===== src/rtl/load_store_unit_if.sv =====
// load_store_unit_if: execute-stage request/response and data-memory pins of the LSU
interface load_store_unit_if;
  logic        req_valid;
  logic        req_ready;
  logic        req_write;
  logic [15:0] req_addr;
  logic [15:0] req_wdata;
  logic        resp_valid;
  logic [15:0] resp_rdata;
  logic [15:0] mem_access_addr;
  logic [15:0] mem_write_data;
  logic        mem_write_en;
  logic        mem_read;
  logic [15:0] mem_read_data;
  logic        sb_empty;
  modport master (
    output req_valid, req_write, req_addr, req_wdata, mem_read_data,
    input  req_ready, resp_valid, resp_rdata, mem_access_addr, mem_write_data,
           mem_write_en, mem_read, sb_empty
  );
  modport slave (
    input  req_valid, req_write, req_addr, req_wdata, mem_read_data,
    output req_ready, resp_valid, resp_rdata, mem_access_addr, mem_write_data,
           mem_write_en, mem_read, sb_empty
  );
endinterface


===== src/rtl/load_store_unit.sv =====
// load_store_unit: posted store buffer with youngest-match load forwarding, drained on idle port cycles
module load_store_unit #(
  parameter int SB_DEPTH        = 4,
  parameter int ADDR_MATCH_BITS = 3
) (
  input logic              clk,
  input logic              rst,
  load_store_unit_if.slave bus_io
);
  localparam int PW = $clog2(SB_DEPTH);
  localparam int CW = PW + 1;
  typedef enum logic [1:0] {IDLE, LOAD, RESP} state_t;
  state_t        state_q, state_d;
  logic [PW-1:0] head_q, head_d, tail_q, tail_d;
  logic [CW-1:0] count_q, count_d;
  logic [15:0]   load_addr_q, load_addr_d, rdata_q, rdata_d;
  logic [15:0]   sb_addr_q [SB_DEPTH];
  logic [15:0]   sb_data_q [SB_DEPTH];
  logic          full, accept, push, pop, hit;
  logic [15:0]   fwd;
  assign full             = count_q == CW'(SB_DEPTH);
  assign bus_io.req_ready = (state_q == IDLE) && !full && !rst;
  assign accept           = bus_io.req_valid && bus_io.req_ready;
  assign push             = accept && bus_io.req_write;
  assign pop              = (state_q != LOAD) && !accept && (count_q != '0);
  // Scan oldest to youngest so the last match wins.
  always_comb begin
    hit = 1'b0;
    fwd = '0;
    for (int k = 0; k < SB_DEPTH; k++)
      if (CW'(k) < count_q &&
          sb_addr_q[head_q + PW'(k)][ADDR_MATCH_BITS-1:0] == load_addr_q[ADDR_MATCH_BITS-1:0]) begin
        hit = 1'b1;
        fwd = sb_data_q[head_q + PW'(k)];
      end
  end
  always_comb begin
    state_d                = state_q == LOAD ? RESP :
                             state_q == RESP ? IDLE :
                             (accept && !bus_io.req_write) ? LOAD : IDLE;
    load_addr_d            = (accept && !bus_io.req_write) ? bus_io.req_addr : load_addr_q;
    rdata_d                = state_q == LOAD ? (hit ? fwd : bus_io.mem_read_data) : rdata_q;
    head_d                 = pop ? head_q + PW'(1) : head_q;
    tail_d                 = push ? tail_q + PW'(1) : tail_q;
    count_d                = count_q + CW'(push) - CW'(pop);
    bus_io.mem_read        = (state_q == LOAD) && !hit;
    bus_io.mem_write_en    = pop;
    bus_io.mem_access_addr = bus_io.mem_read ? load_addr_q : pop ? sb_addr_q[head_q] : '0;
    bus_io.mem_write_data  = pop ? sb_data_q[head_q] : '0;
    bus_io.resp_valid      = state_q == RESP;
    bus_io.resp_rdata      = rdata_q;
    bus_io.sb_empty        = count_q == '0;
  end
  always_ff @(posedge clk or posedge rst)
    if (rst) begin
      state_q     <= IDLE;
      head_q      <= '0;
      tail_q      <= '0;
      count_q     <= '0;
      load_addr_q <= '0;
      rdata_q     <= '0;
    end else begin
      state_q     <= state_d;
      head_q      <= head_d;
      tail_q      <= tail_d;
      count_q     <= count_d;
      load_addr_q <= load_addr_d;
      rdata_q     <= rdata_d;
    end
  always_ff @(posedge clk)
    if (push) begin
      sb_addr_q[tail_q] <= bus_io.req_addr;
      sb_data_q[tail_q] <= bus_io.req_wdata;
    end
endmodule


===== src/flat_wrapper.sv =====
// flat-port wrapper written by rule: the top's interface ports become plain ports
module load_store_unit_flat 
#(
  parameter int SB_DEPTH        = 4,
  parameter int ADDR_MATCH_BITS = 3
)
  (clk, rst, bus_io_req_valid, bus_io_req_write, bus_io_req_addr, bus_io_req_wdata, bus_io_mem_read_data, bus_io_req_ready, bus_io_resp_valid, bus_io_resp_rdata, bus_io_mem_access_addr, bus_io_mem_write_data, bus_io_mem_write_en, bus_io_mem_read, bus_io_sb_empty);
  load_store_unit_if bus_io_i ();
  input logic clk;
  input logic rst;
  input wire logic [$bits(bus_io_i.req_valid)-1:0] bus_io_req_valid;
  input wire logic [$bits(bus_io_i.req_write)-1:0] bus_io_req_write;
  input wire logic [$bits(bus_io_i.req_addr)-1:0] bus_io_req_addr;
  input wire logic [$bits(bus_io_i.req_wdata)-1:0] bus_io_req_wdata;
  input wire logic [$bits(bus_io_i.mem_read_data)-1:0] bus_io_mem_read_data;
  output wire logic [$bits(bus_io_i.req_ready)-1:0] bus_io_req_ready;
  output wire logic [$bits(bus_io_i.resp_valid)-1:0] bus_io_resp_valid;
  output wire logic [$bits(bus_io_i.resp_rdata)-1:0] bus_io_resp_rdata;
  output wire logic [$bits(bus_io_i.mem_access_addr)-1:0] bus_io_mem_access_addr;
  output wire logic [$bits(bus_io_i.mem_write_data)-1:0] bus_io_mem_write_data;
  output wire logic [$bits(bus_io_i.mem_write_en)-1:0] bus_io_mem_write_en;
  output wire logic [$bits(bus_io_i.mem_read)-1:0] bus_io_mem_read;
  output wire logic [$bits(bus_io_i.sb_empty)-1:0] bus_io_sb_empty;
  assign bus_io_i.req_valid = bus_io_req_valid;
  assign bus_io_i.req_write = bus_io_req_write;
  assign bus_io_i.req_addr = bus_io_req_addr;
  assign bus_io_i.req_wdata = bus_io_req_wdata;
  assign bus_io_i.mem_read_data = bus_io_mem_read_data;
  assign bus_io_req_ready = bus_io_i.req_ready;
  assign bus_io_resp_valid = bus_io_i.resp_valid;
  assign bus_io_resp_rdata = bus_io_i.resp_rdata;
  assign bus_io_mem_access_addr = bus_io_i.mem_access_addr;
  assign bus_io_mem_write_data = bus_io_i.mem_write_data;
  assign bus_io_mem_write_en = bus_io_i.mem_write_en;
  assign bus_io_mem_read = bus_io_i.mem_read;
  assign bus_io_sb_empty = bus_io_i.sb_empty;
  load_store_unit #(.SB_DEPTH(SB_DEPTH), .ADDR_MATCH_BITS(ADDR_MATCH_BITS)) u_core (.clk(clk), .rst(rst), .bus_io(bus_io_i));
endmodule

===== config.mk =====
export PLATFORM = ihp-sg13g2
export DESIGN_NAME = load_store_unit_flat
export DESIGN_NICKNAME = d
export VERILOG_FILES = /design/src/rtl/load_store_unit_if.sv /design/src/rtl/load_store_unit.sv /design/src/flat_wrapper.sv
export SDC_FILE = /design/constraint.sdc
export NUM_CORES = 1
export LEC_CHECK = 0
export BUFFER_PORTS_ARGS = -buffer_cell sg13g2_buf_2
export CAP_MARGIN = 10
export CORE_ASPECT_RATIO = 1.75
export CORE_MARGIN = 17
export CORE_UTILIZATION = 45
export CTS_CLUSTER_SIZE = 7
export DETAILED_ROUTE_END_ITERATION = 16
export RECOVER_POWER = 25
export SYNTH_ARGS = -nofsm -noshare
export SYNTH_HDL_FRONTEND = slang
export SYNTH_SLANG_ARGS = --single-unit

===== constraint.sdc =====
create_clock -name clk -period 1.85 [get_ports clk]
set_input_delay 0.185 -clock clk [delete_from_list [all_inputs] [get_ports clk]]
set_output_delay 0.185 -clock clk [all_outputs]
set_load 0.05 [all_outputs]

== Word level (Yosys, flattened, before mapping) ==
Memories as Yosys holds them, arrays and structs flattened.
Index checks and enable logic that the tools add are counted.

* Multipliers: 0
* Eq/ne operators: 8
* Reductions and logical operators: 20
* Shifts and indexed selects: 0
* Multiplexer cells: 17
* Magnitude comparators: 4
* Bitwise gates (word level): 0
* Div/mod/pow operators: 0
* Add/subtract/negate cells: 6

{| class="wikitable"
|+ Operators with widths
! operator !! number
|-
| $mux W16 || 8
|-
| $eq A3 B3 Y1 || 4
|-
| $logic_and A1 B1 Y1 || 12
|-
| $mux W1 || 7
|-
| $lt A1 B3 Y1 const A || 2
|-
| $lt A2 B3 Y1 const A || 2
|-
| $logic_not A1 Y1 || 5
|-
| $add A2 B1 Y2 const B || 2
|-
| $add A2 B2 Y2 const B || 2
|-
| $mux W2 || 2
|-
| $add A3 B1 Y3 || 1
|-
| $eq A3 B3 Y1 const B || 1
|-
| $logic_not A3 Y1 || 1
|-
| $reduce_bool A3 Y1 || 1
|-
| $sub A3 B1 Y3 || 1
|-
| $eq A2 B1 Y1 const B || 1
|-
| $eq A2 B2 Y1 const B || 1
|-
| $logic_not A2 Y1 || 1
|-
| $ne A2 B1 Y1 const B || 1
|}

* Memories kept: 2
* Logic and storage cells: 63
* Bits in latches: 0
* Bits in read-only memories: 0
* Bits in registers: 41
* Bits in writable memories: 128
* Output and inout port bits: 53

{| class="wikitable"
|+ Memories
! memory !! words !! width !! read ports !! clocked after Yosys merged registers in !! wr ports !! RTL line !! text
|-
| u_core.sb_addr_q || 4 || 16 || 4 || 0 || 1 || load_store_unit.sv:17 || <nowiki>logic [15:0] sb_addr_q [SB_DEPTH];</nowiki>
|-
| u_core.sb_data_q || 4 || 16 || 4 || 0 || 1 || load_store_unit.sv:18 || <nowiki>logic [15:0] sb_data_q [SB_DEPTH];</nowiki>
|}

== Depth between registers and ports, before layout ==
Gate-level depths: netlist of the first run.

* Depth in word-level cells: 10
* Depth in mapped cells: 12
* Gate-level depth less buffers: 7

== Worst setup path after synthesis of the first run ==
No wires, ideal clock.

* Path kind: reg2out
* Start: register u_core.head_q[0]
* End: output port bus_io_mem_access_addr[10]
* Arrival time: 1787 ps
* Slack: -122 ps
* Cell stages (with the launch flop): 11
* Path buffers: 4
* Path through: dfrbpq_1 buf_16 mux4_1 xnor2_1 buf_8 nor4_2 nor4_2 nand2_2 buf_8 buf_16 o21ai_1

* Cells in the longest elaborated chain, start to end: 10
* Elaborated cells on any way between the ends: 20
* Those cells by class: add/sub: 3; eq/ne: 4; mux: 6; reduce/logical: 6; memory: 1

{| class="wikitable"
|+ Ends and longest elaborated chain
! element !! RTL line !! text
|-
| start: declaration || load_store_unit.sv:14 || <nowiki>logic [PW-1:0] head_q, head_d, tail_q, tail_d;</nowiki>
|-
| start signal: assignment || load_store_unit.sv:57 || <nowiki>head_q <= '0;</nowiki>
|-
| start signal: assignment || load_store_unit.sv:64 || <nowiki>head_q <= head_d;</nowiki>
|-
| $add A2 B1 Y2 or $mem_v2 Z4 W16 (tied branches) || -- ||
|-
| $mem_v2 Z4 W16 (*) || -- ||
|-
| $eq A3 B3 Y1 or $logic_and A1 B1 Y1 (tied branches) || load_store_unit.sv:32, load_store_unit.sv:31 ||
|-
| $logic_and A1 B1 Y1 or $mux W1 (tied branches) || load_store_unit.sv:31 || <nowiki>if (CW'(k) < count_q &&</nowiki>
|-
| $mux W1 (3 in a row) || load_store_unit.sv:31 ||
|-
| $logic_not A1 Y1 || load_store_unit.sv:46 || <nowiki>bus_io.mem_read = (state_q == LOAD) && !hit;</nowiki>
|-
| $logic_and A1 B1 Y1 || load_store_unit.sv:46 ||
|-
| $mux W16 (*) || load_store_unit.sv:48 || <nowiki>bus_io.mem_access_addr = bus_io.mem_read ? load_addr_q : pop ? sb_addr_q[head_q] : '0;</nowiki>
|-
| end: declaration || flat_wrapper.sv:19 || <nowiki>output wire logic [$bits(bus_io_i.mem_access_addr)-1:0] bus_io_mem_access_addr;</nowiki>
|}

Every way passes the cells marked *; elsewhere a longest branch is shown, timed or not.

== Worst setup path in the final report of the first run ==
* Start: register u_core.head_q[1]
* End: output port bus_io_mem_access_addr[15]

The elaborated chain is that of the path after synthesis.

==> results of run 1 <==
==> metal layers <==
layer	share of wire, %	global-route usage, %	wire (um)	vias up
Metal1	-	-	-	3637
Metal2	57	22.61	19650	3128
Metal4	2.5	0.1843	873	2
Metal3	41	12.53	14050	107
Metal5	0.049	0	17	-
==> worst paths after layout <==
kind | to | start
max | bus_io_mem_access_addr[15] | u_core.head_q[1]$_DFFE_PP0P_
min | u_core.sb_data_q[1][13]$_DFFE_PP_ | bus_io_req_wdata[13]
max reg2reg | u_core.bus_io.resp_rdata[13]$_DFFE_PP0P_ | u_core.head_q[1]$_DFFE_PP0P_
min reg2reg | u_core.bus_io.resp_rdata[3]$_DFFE_PP0P_ | u_core.bus_io.resp_rdata[3]$_DFFE_PP0P_
max in group asynchronous | u_core.bus_io.resp_rdata[7]$_DFFE_PP0P_ | rst
min in group asynchronous | u_core.load_addr_q[0]$_DFFE_PP0P_ | rst
==> registers in the layout (all words and copies together) (netlist names) <==
register and cells:
u_core.sb_data_q 64, u_core.count_q 3, u_core.sb_addr_q 64, u_core.load_addr_q 16, u_core.head_q 2, u_core.tail_q 2, u_core.state_q 2, u_core.bus_io.resp_rdata 16
==> kinds of logic (layout without fill, tap and decap cells) <==
logic type      Yosys count  in the layout
compound gates           82             82
flops                   169            169
buf+inv                 105            371
xor+xnor                 19             19
mux                     250            250
simple gates            106            106
other cells               1            128
==> layout make-up <==
| cell class | instances | area share (%) |
|---|---|---|
| Sequential cell | 169 | 36.93 |
| Timing Repair Buffer | 273 | 13.62 |
| Clock buffer | 50 | 6.736 |
| Clock inverter | 9 | 0.2183 |
| Tie cell | 128 | 4.140 |
| Inverter | 39 | 0.9703 |
| Multi-Input combinational cell | 457 | 37.38 |
==> report_power, final <==
group          switching [mW]  internal, mW  total (mW)
Clock                    1.22          2.59        3.81
Sequential              0.936          7.25        8.19
Combinational            4.74          5.50        10.2
==> what timing repair did <==
action | CTS | global route
hold endpoints to repair | 34 | 9
resized for setup | 65 | 42
hold buffers | 24 | 6
setup buffers | 16 | 7
endpoints found under the setup margin | 36 | 48
pin swaps | 8 | 9
==> cell usage after synthesis (all sizes together) <==
library cell,instances
dfrbpq,169
mux2,161
mux4,89
buf,66
nand2,52
inv,39
a22oi,33
o21ai,32
and2,19
nor4,19
a21oi,17
xnor2,17
nor2,4
nand2b,2
nor3,2
or3,2
xor2,2
and3,1
and4,1
nand3b,1
nand4,1
nor2b,1
or2,1
tiehi,1
==> metrics by stage <==
step                setup slack, ns  TNS, ns  hold WS [ns]  instances  power [mW]
floorplan                   -0.1152   -1.246        0.2806        859       15.68
CTS                         -0.2597   -3.871     0.0004134       1118       22.12
global placement           0.003545        0        0.2852       1024       17.63
global route                -0.3714   -5.808      0.001204       1125       23.34
detailed placement        0.0005297        0        0.2875       1024       17.73
finish                      -0.2484   -3.574       0.02805       1125       22.23
==> critical path, cell delays in order, from the launching register on <==
cell and delay (ns):
dfrbpq_2 0.20, buf_8 0.08, buf_4 0.10, mux4_1 0.23
xnor2_1 0.09, and4_1 0.11, nor4_2 0.17, nand2_2 0.09
buf_8 0.11, buf_8 0.08, o21ai_1 0.11, buf_4 0.16
==> impl_metrics.py, run 1 <==
metrics = {
    "synth": {
        "syn_area_mm2": 0.01766,
        "synth_comb_area_leader": "multiplexers",
        "synthMuxAreaShare_pct": 35.74,
        "synth-xor-area-share_pct": 1.561,
        "syn_avg_cell_area_um2": 24.13,
        "synth_top_area_cell": "dfrbpq_1",
        "ys_types": 33,
        "synth_cells": 732,
        "yosysWarnings": 1,
        "yosysSeqAreaShare_pct": 46.87,
        "synth_compound_area_share_pct": 4.543,
        "yosys.area_share.simple_pct": 5.393,
        "netlist.area_leader.share_pct": 46.87,
        "synth_seq_cells": 169,
        "synthTopCellsByArea": "dfrbpq_1 47%, mux4_1 19%, mux2_1 17%, nand2_1 2.1%, a22oi_1 2.0%",
    },
    "critical_path": {
        "critPathKind": "register to output pin",
        "crit_path_max_fanout": 8,
        "rrSetupSlack_ns": 0.10,
        "cp_data_required_time_ns": 1.66,
        "startpoint_type": "register",
        "ff2ff_path_depth": 10,
        "cp-end-kind": "output pin",
        "arrival_ns": 1.91,
    },
    "die": {
        "rows": 68,
        "die_width_um": 183.8,
        "die_y_um": 296.1,
        "start_util_pct": 46.04,
        "taps": 0,
        "die_area_mm2": 0.05441,
        "core_mm2": 0.03837,
        "ioPinCount": 105,
    },
    "cts": {
        "numCtsBuffers": 49,
        "cts_tree": "built",
        "clk_latency_ns": 0.38,
        "cts_root_buf": "buf_8",
        "cts_sinks": 169,
        "clkTransAtPathRegs_ns": 0.03,
        "cts_max_level": 5,
        "cts_buffer_depth": 3,
    },
    "place": {
        "port_buffers": 104,
        "place.gp.congestion": 0.4796,
        "dpl.hpwl_um": 25980,
        "dpl_cell_area_mm2": 0.01984,
    },
    "grt": {
        "grt_max_degree": 17,
        "grt_pass1_vias": 7359,
        "grt_first_pass_wirelength_um": 53060,
        "antenna_found_initial": 0,
        "grt_util_all_layers_pct": 8.579,
        "gr-total-overflow": 0,
    },
    "worst_hold_path": {
        "worstHoldPathCells": 2,
        "hold_class": "primary input to register",
    },
    "drt": {
        "drt_iter0_drc": 304,
        "remaining_drc_errors": 0,
        "vias_per_cell": 6.110,
        "num_vias": 6874,
        "drt-pass1-iter-count": 4,
        "wl_per_cell_um": 30.75,
        "totalWireLength_um": 34590,
        "antenna_left": 0,
    },
    "layout": {
        "num_antenna_cells": 0,
        "syn_to_final_growth_pct": 27.02,
        "fin_util_pct": 58.48,
        "fin_area_mm2": 0.02244,
        "layout_common_cells": "165 x dfrbpq_1, 161 x mux2_1, 128 x tiehi",
        "num-fill-cells": 1923,
        "final_common_cell": "dfrbpq_1",
        "multiInputGateArea_mm2": 0.008388,
        "ff_latch_area_mm2": 0.008286,
        "layout.nets": 1169,
        "drive_gt1_share_pct": 20.18,
    },
    "power_and_ir_drop": {
        "ir_worst_vdd_uv": 9962,
        "p_leak_nw": 1170,
        "p_per_area_mw_per_mm2": 990.9,
    },
    "timing": {
        "slew_viol_final": 0,
        "relSlewSlack_pct": 84.16,
        "setup_ws_ns": -0.2484,
        "fin_crit_sh_pct": 113.4,
        "maxClockFrequency_ghz": 0.4766,
        "drv_fanout": 1,
        "hold_viol": 0,
        "setup_viol_count_final": 17,
        "final.min_clock_period_ns": 2.098,
        "max_slew.worst_pin.slew_ns": 0.3972,
        "rsz0062_at_grt": "yes",
        "clock_skew_ns": 0.01507,
    },
    "outcome": {
        "status": "finished, violations left",
        "violations": "fanout limit, setup timing",
    },
    "flow_run": {
        "maxCapViolCount": 0,
    },
}
Power figures use the tool's default switching activity.
==> run 2, diff against run 1 <==
Settings changed: CORE_MARGIN 17 to 24, SLEW_MARGIN set to 10.
==> impl_metrics.py, run 2 (same netlist as run 1, synthesis figures left out) <==
metrics = {
    "critical_path": {
        "max_stage_delay_ns": 0.26,
        "cpMaxStageDelayCell": "mux4_1",
        "startpoint_type": "register",
        "worstPathCellList": "buf_2 > mux4_1 > xnor2_1 > nor4_2 > nor4_2 > nand2_2 > buf_8 > o21ai_1 > buf_4",
        "timing.rr.start": "u_core.head_q[0]$_DFFE_PP0P_",
        "cp-end-kind": "output pin",
        "crit_path_max_fanout": 8,
        "ff2ff_path_depth": 11,
        "critPathKind": "register to output pin",
        "r2r-end": "u_core.bus_io.resp_rdata[0]$_DFFE_PP0P_",
        "cp_data_required_time_ns": 1.66,
        "rrSetupSlack_ns": 0.10,
        "arrival_ns": 1.91,
        "crit_top_cell": "nor4_2",
    },
    "cts": {
        "cts_buffer_depth": 3,
        "clk_latency_ns": 0.38,
        "clkTransAtPathRegs_ns": 0.03,
        "numCtsBuffers": 49,
        "cts_max_level": 5,
        "cts_sinks": 169,
        "cts_root_buf": "buf_8",
        "cts_tree": "built",
    },
    "drt": {
        "wl_metal3_um": 14510,
        "top_layer": "Metal4",
        "remaining_drc_errors": 0,
        "wl_metal2_um": 19870,
        "drt-pass1-iter-count": 4,
        "wl_per_cell_um": 31.32,
        "num_vias": 6883,
        "vias_per_cell": 6.135,
        "antenna_left": 0,
        "totalWireLength_um": 35150,
        "metal4WireLength_um": 764,
        "drt_iter0_drc": 328,
    },
    "die": {
        "die_area_mm2": 0.06133,
        "core_mm2": 0.03849,
        "taps": 0,
        "start_util_pct": 45.89,
        "die_y_um": 310.1,
        "die_width_um": 197.8,
        "rows": 68,
        "ioPinCount": 105,
    },
    "timing": {
        "final.setup.tns_ns": -3.462,
        "hold_viol": 0,
        "setup_ws_ns": -0.2465,
        "timing.hold.ws_ns": 0.02568,
        "fin_crit_sh_pct": 113.3,
        "clock_skew_ns": 0.006318,
        "rsz0062_at_grt": "yes",
        "final.min_clock_period_ns": 2.096,
        "relSlewSlack_pct": 87.10,
        "slew_viol_final": 0,
        "maxClockFrequency_ghz": 0.4770,
        "max_slew.worst_pin.slew_ns": 0.3234,
        "setup_viol_count_final": 18,
        "drv_fanout": 1,
    },
    "layout": {
        "syn_to_final_growth_pct": 27.81,
        "final_common_cell": "dfrbpq_1",
        "stdcell_count": 1122,
        "reg_top3": "u_core.sb_addr_q (64), u_core.sb_data_q (64)",
        "num_antenna_cells": 0,
        "layout.nets": 1167,
        "num-fill-cells": 1926,
        "drive_gt1_share_pct": 19.79,
        "layout_common_cells": "166 x dfrbpq_1, 161 x mux2_1, 128 x tiehi",
        "fin_util_pct": 58.65,
        "fin_area_mm2": 0.02258,
    },
    "power_and_ir_drop": {
        "p_total_mw": 22.74,
        "p_per_area_mw_per_mm2": 1007,
        "p_leak_nw": 1174,
        "ir_worst_vdd_uv": 21120,
    },
    "grt": {
        "grt_max_degree": 17,
        "grt_pass1_vias": 7287,
        "gr-total-overflow": 0,
        "grt_first_pass_wirelength_um": 52930,
        "grt_util_all_layers_pct": 7.572,
        "antenna_found_initial": 0,
    },
    "place": {
        "dp_cells": 1016,
        "port_buffers": 104,
        "dpl_cell_area_mm2": 0.01985,
        "dpl.hpwl_um": 26250,
        "preCtsSetupSlack_ns": 0.02225,
        "place.gp.congestion": 0.5283,
    },
    "outcome": {
        "status": "finished, violations left",
        "violations": "fanout limit, setup timing",
    },
    "worst_hold_path": {
        "worstHoldPathCells": 3,
        "hold_class": "primary input to register",
        "min_to": "u_core.load_addr_q[2]$_DFFE_PP0P_",
        "min_from": "bus_io_req_addr[2]",
    },
    "flow_run": {
        "maxCapViolCount": 0,
    },
}
[run 2: per-layer routing]
metal | GRT usage [%] | up-vias
Metal1 | - | 3622
Metal2 | 19.82 | 3159
Metal3 | 11.17 | 102
Metal4 | 0.1917 | 0
Metal5 | 0 | -
[run 2: layout make-up]
class	count	area (um^2)	area share [%]
clock inverters	9	48.99	0.2170
repair buffers	271	3184	14.10
inverters	39	228.6	1.013
multi-input cells	457	8399	37.20
clock buffers	49	1504	6.662
flip-flops and latches	169	8285	36.69
tie cells	128	929.0	4.114
[run 2: critical path: cells and delay by family (launching register included)]
| kind | cells | cell delay, ns |
|---|---|---|
| buf+inv | 3 | 0.45 |
| simple gates | 3 | 0.38 |
| mux | 1 | 0.26 |
| flops | 1 | 0.20 |
| compound gates | 1 | 0.13 |
| xor+xnor | 1 | 0.11 |
[run 2: worst max-delay path by stage]
| stage | from | end | slack, ns | cells after the start |
|---|---|---|---|---|
| after floorplan | u_core.head_q[0]$_DFFE_PP0P_ | bus_io_mem_access_addr[10] | -0.12 | 11 |
| after global placement | rst | u_core.sb_addr_q[3][6]$_DFFE_PP_ | 0.01 | 8 |
| after detailed placement | u_core.head_q[1]$_DFFE_PP0P_ | u_core.bus_io.resp_rdata[13]$_DFFE_PP0P_ | 0.02 | 9 |
| after CTS | u_core.head_q[0]$_DFFE_PP0P_ | bus_io_mem_access_addr[15] | -0.27 | 11 |
| after global routing | u_core.head_q[0]$_DFFE_PP0P_ | bus_io_mem_access_addr[11] | -0.39 | 10 |
| final | u_core.head_q[1]$_DFFE_PP0P_ | bus_io_mem_access_addr[11] | -0.25 | 9 |
[run 2: report_power, final]
group	internal, mW	total (mW)	switching [mW]
combinational	5.88	10.8	4.88
clock	2.58	3.79	1.21
sequential	7.25	8.18	0.934
[run 2: timing repair]
action | 4_1_cts | 5_1_grt
hold endpoints to repair | 52 | 11
setup buffers | 15 | 11
gates cloned | 0 | 0
resized for setup | 48 | 56
setup endpoints to repair | 34 | 50
pin swaps | 9 | 15
hold buffers | 18 | 9
==> run 3, diff against run 2 <==
Settings changed: MAX_ROUTING_LAYER set to Metal4.
==> impl_metrics.py, run 3 (same netlist as run 1, synthesis figures left out) <==
metrics = {
    "place": {
        "dp_cells": 1016,
        "dpl.hpwl_um": 26250,
        "dpl_cell_area_mm2": 0.01985,
        "place.gp.congestion": 0.6557,
        "port_buffers": 104,
        "preCtsSetupSlack_ns": 0.02225,
    },
    "grt": {
        "grt.busiest_layer": "Metal2",
        "grt_pass1_vias": 7326,
        "gr-usage-metal2_pct": 19.85,
        "gr-total-overflow": 0,
        "grt_util_all_layers_pct": 10.47,
        "grt_use_metal4_pct": 0.1917,
        "grt_first_pass_wirelength_um": 53090,
        "grtUsagemetal3_pct": 11.17,
        "grt_max_degree": 17,
        "antenna_found_initial": 0,
    },
    "die": {
        "core_mm2": 0.03849,
        "rows": 68,
        "ioPinCount": 105,
        "die_y_um": 310.1,
        "taps": 0,
        "start_util_pct": 45.89,
        "die_area_mm2": 0.06133,
        "die_width_um": 197.8,
    },
    "critical_path": {
        "critPathKind": "register to output pin",
        "startpoint_type": "register",
        "cp_data_required_time_ns": 1.66,
        "crit_path_max_fanout": 8,
        "max_stage_delay_ns": 0.26,
        "worstPathCellList": "buf_2 > mux4_1 > xnor2_1 > nor4_2 > nor4_2 > nand2_2 > buf_8 > o21ai_1 > buf_4",
        "cp-end-kind": "output pin",
        "path_buf_inv": 3,
        "crit_top_cell": "nor4_2",
        "arrival_ns": 1.91,
        "cp_top_family": "buffers and inverters",
        "cpMaxStageDelayCell": "mux4_1",
    },
    "layout": {
        "stdcell_count": 1121,
        "fin_area_mm2": 0.02256,
        "fin_util_pct": 58.61,
        "layout_common_cells": "166 x dfrbpq_1, 161 x mux2_1, 128 x tiehi",
        "drive_gt1_share_pct": 19.80,
        "final_common_cell": "dfrbpq_1",
        "syn_to_final_growth_pct": 27.72,
        "num_antenna_cells": 0,
        "reg_top3": "u_core.sb_addr_q (64), u_core.sb_data_q (64)",
        "layout.nets": 1166,
    },
    "timing": {
        "final.setup.tns_ns": -3.428,
        "final.min_clock_period_ns": 2.097,
        "timing.hold.ws_ns": 0.01971,
        "fin_crit_sh_pct": 113.3,
        "hold_viol": 0,
        "setup_viol_count_final": 18,
        "clock_skew_ns": 0.008686,
        "slew_viol_final": 0,
        "drv_fanout": 1,
        "relSlewSlack_pct": 87.12,
        "max_slew.worst_pin.slew_ns": 0.3230,
        "rsz0062_at_grt": "yes",
        "setup_ws_ns": -0.2466,
        "maxClockFrequency_ghz": 0.4770,
    },
    "power_and_ir_drop": {
        "p_leak_nw": 1175,
        "switching_share_pct": 30.85,
        "power_frac_comb_pct": 47.3,
        "seqPwrFrac_pct": 36.0,
        "p_total_mw": 22.72,
        "clkPwrFrac_pct": 16.7,
        "ir_worst_vdd_uv": 21250,
        "internal_power_mw": 15.71,
        "switching_power_mw": 7.009,
        "p_per_area_mw_per_mm2": 1007,
    },
    "drt": {
        "wl_per_cell_um": 31.30,
        "vias_per_cell": 6.145,
        "drt-pass1-iter-count": 4,
        "antenna_left": 0,
        "totalWireLength_um": 35090,
        "num_vias": 6889,
        "drt_iter0_drc": 344,
        "remaining_drc_errors": 0,
    },
    "cts": {
        "cts_max_level": 5,
        "cts_tree": "built",
        "numCtsBuffers": 49,
        "cts_buffer_depth": 3,
        "clkTransAtPathRegs_ns": 0.03,
        "cts_sinks": 169,
        "clk_latency_ns": 0.38,
        "cts_root_buf": "buf_8",
    },
    "worst_hold_path": {
        "hold_class": "primary input to register",
    },
    "outcome": {
        "status": "finished, violations left",
        "violations": "fanout limit, setup timing",
    },
    "flow_run": {
        "maxCapViolCount": 0,
    },
}
run 3: changes by cell type in the layout (fill, tap and decap cells not counted):
cell           previous run  this run
dlygate4sd3_1            27        26
run 3: worst register-to-register path, stage delays in order (launching register included):
cell	delay, ns
dfrbpq_2	0.19
buf_8	0.08
buf_8	0.07
mux4_1	0.23
xnor2_1	0.14
buf_1	0.13
buf_1	0.20
nor4_1	0.19
mux2_1	0.12
mux2_1	0.11
a21oi_1	0.08
a22oi_1	0.07
run 3: power by group through the flow:
| stage | registers (mW) | clock network [mW] | logic [mW] |
|---|---|---|---|
| 2_1_floorplan | 8.14 | 0 | 7.55 |
| 3_3_place_gp | 8.17 | 0 | 9.49 |
| 3_5_place_dp | 8.21 | 0 | 9.57 |
| 4_1_cts | 8.18 | 3.83 | 10.3 |
| 5_1_grt | 8.35 | 3.99 | 11.4 |
| 6_report | 8.18 | 3.79 | 10.8 |
run 3: per-layer routing:
layer   share of wire [%]  wire length [um]
Metal2                 57             19970
Metal5                  0                 0
Metal3                 41             14450
Metal4                1.9               667
run 3: layout make-up:
cell class              instances  area (um^2)
fillers                      1927        15930
flip-flops and latches        169         8285
multi-input cells             457         8399
clock buffers                  49         1504
inverters                      39        228.6
repair buffers                270         3168
clock inverters                 9        48.99
tie cells                     128        929.0
run 3: path summary, 6_finish.rpt:
check                                                   startpoint                                      end  slack (ns)  cells past startpoint
setup / recovery                      u_core.head_q[1]$_DFFE_PP0P_               bus_io_mem_access_addr[11]       -0.25                      9
setup reg to reg                      u_core.head_q[0]$_DFFE_PP0P_  u_core.bus_io.resp_rdata[0]$_DFFE_PP0P_        0.10                     11
hold / removal                                  bus_io_req_addr[2]        u_core.load_addr_q[2]$_DFFE_PP0P_        0.02                      3
hold reg to reg            u_core.bus_io.resp_rdata[4]$_DFFE_PP0P_  u_core.bus_io.resp_rdata[4]$_DFFE_PP0P_        0.29                      2
min in group asynchronous                                      rst              u_core.state_q[1]$_DFF_PP0_        0.21                      2
max in group asynchronous                                      rst             u_core.tail_q[1]$_DFFE_PP0P_        1.03                      4
run 3: repair_timing:
action	4_1_cts	5_1_grt
endpoints found under the setup margin	34	50
gates resized for setup	48	56
pin swaps	9	15
hold buffers	18	8
setup buffers	15	11
hold endpoints to repair	52	10
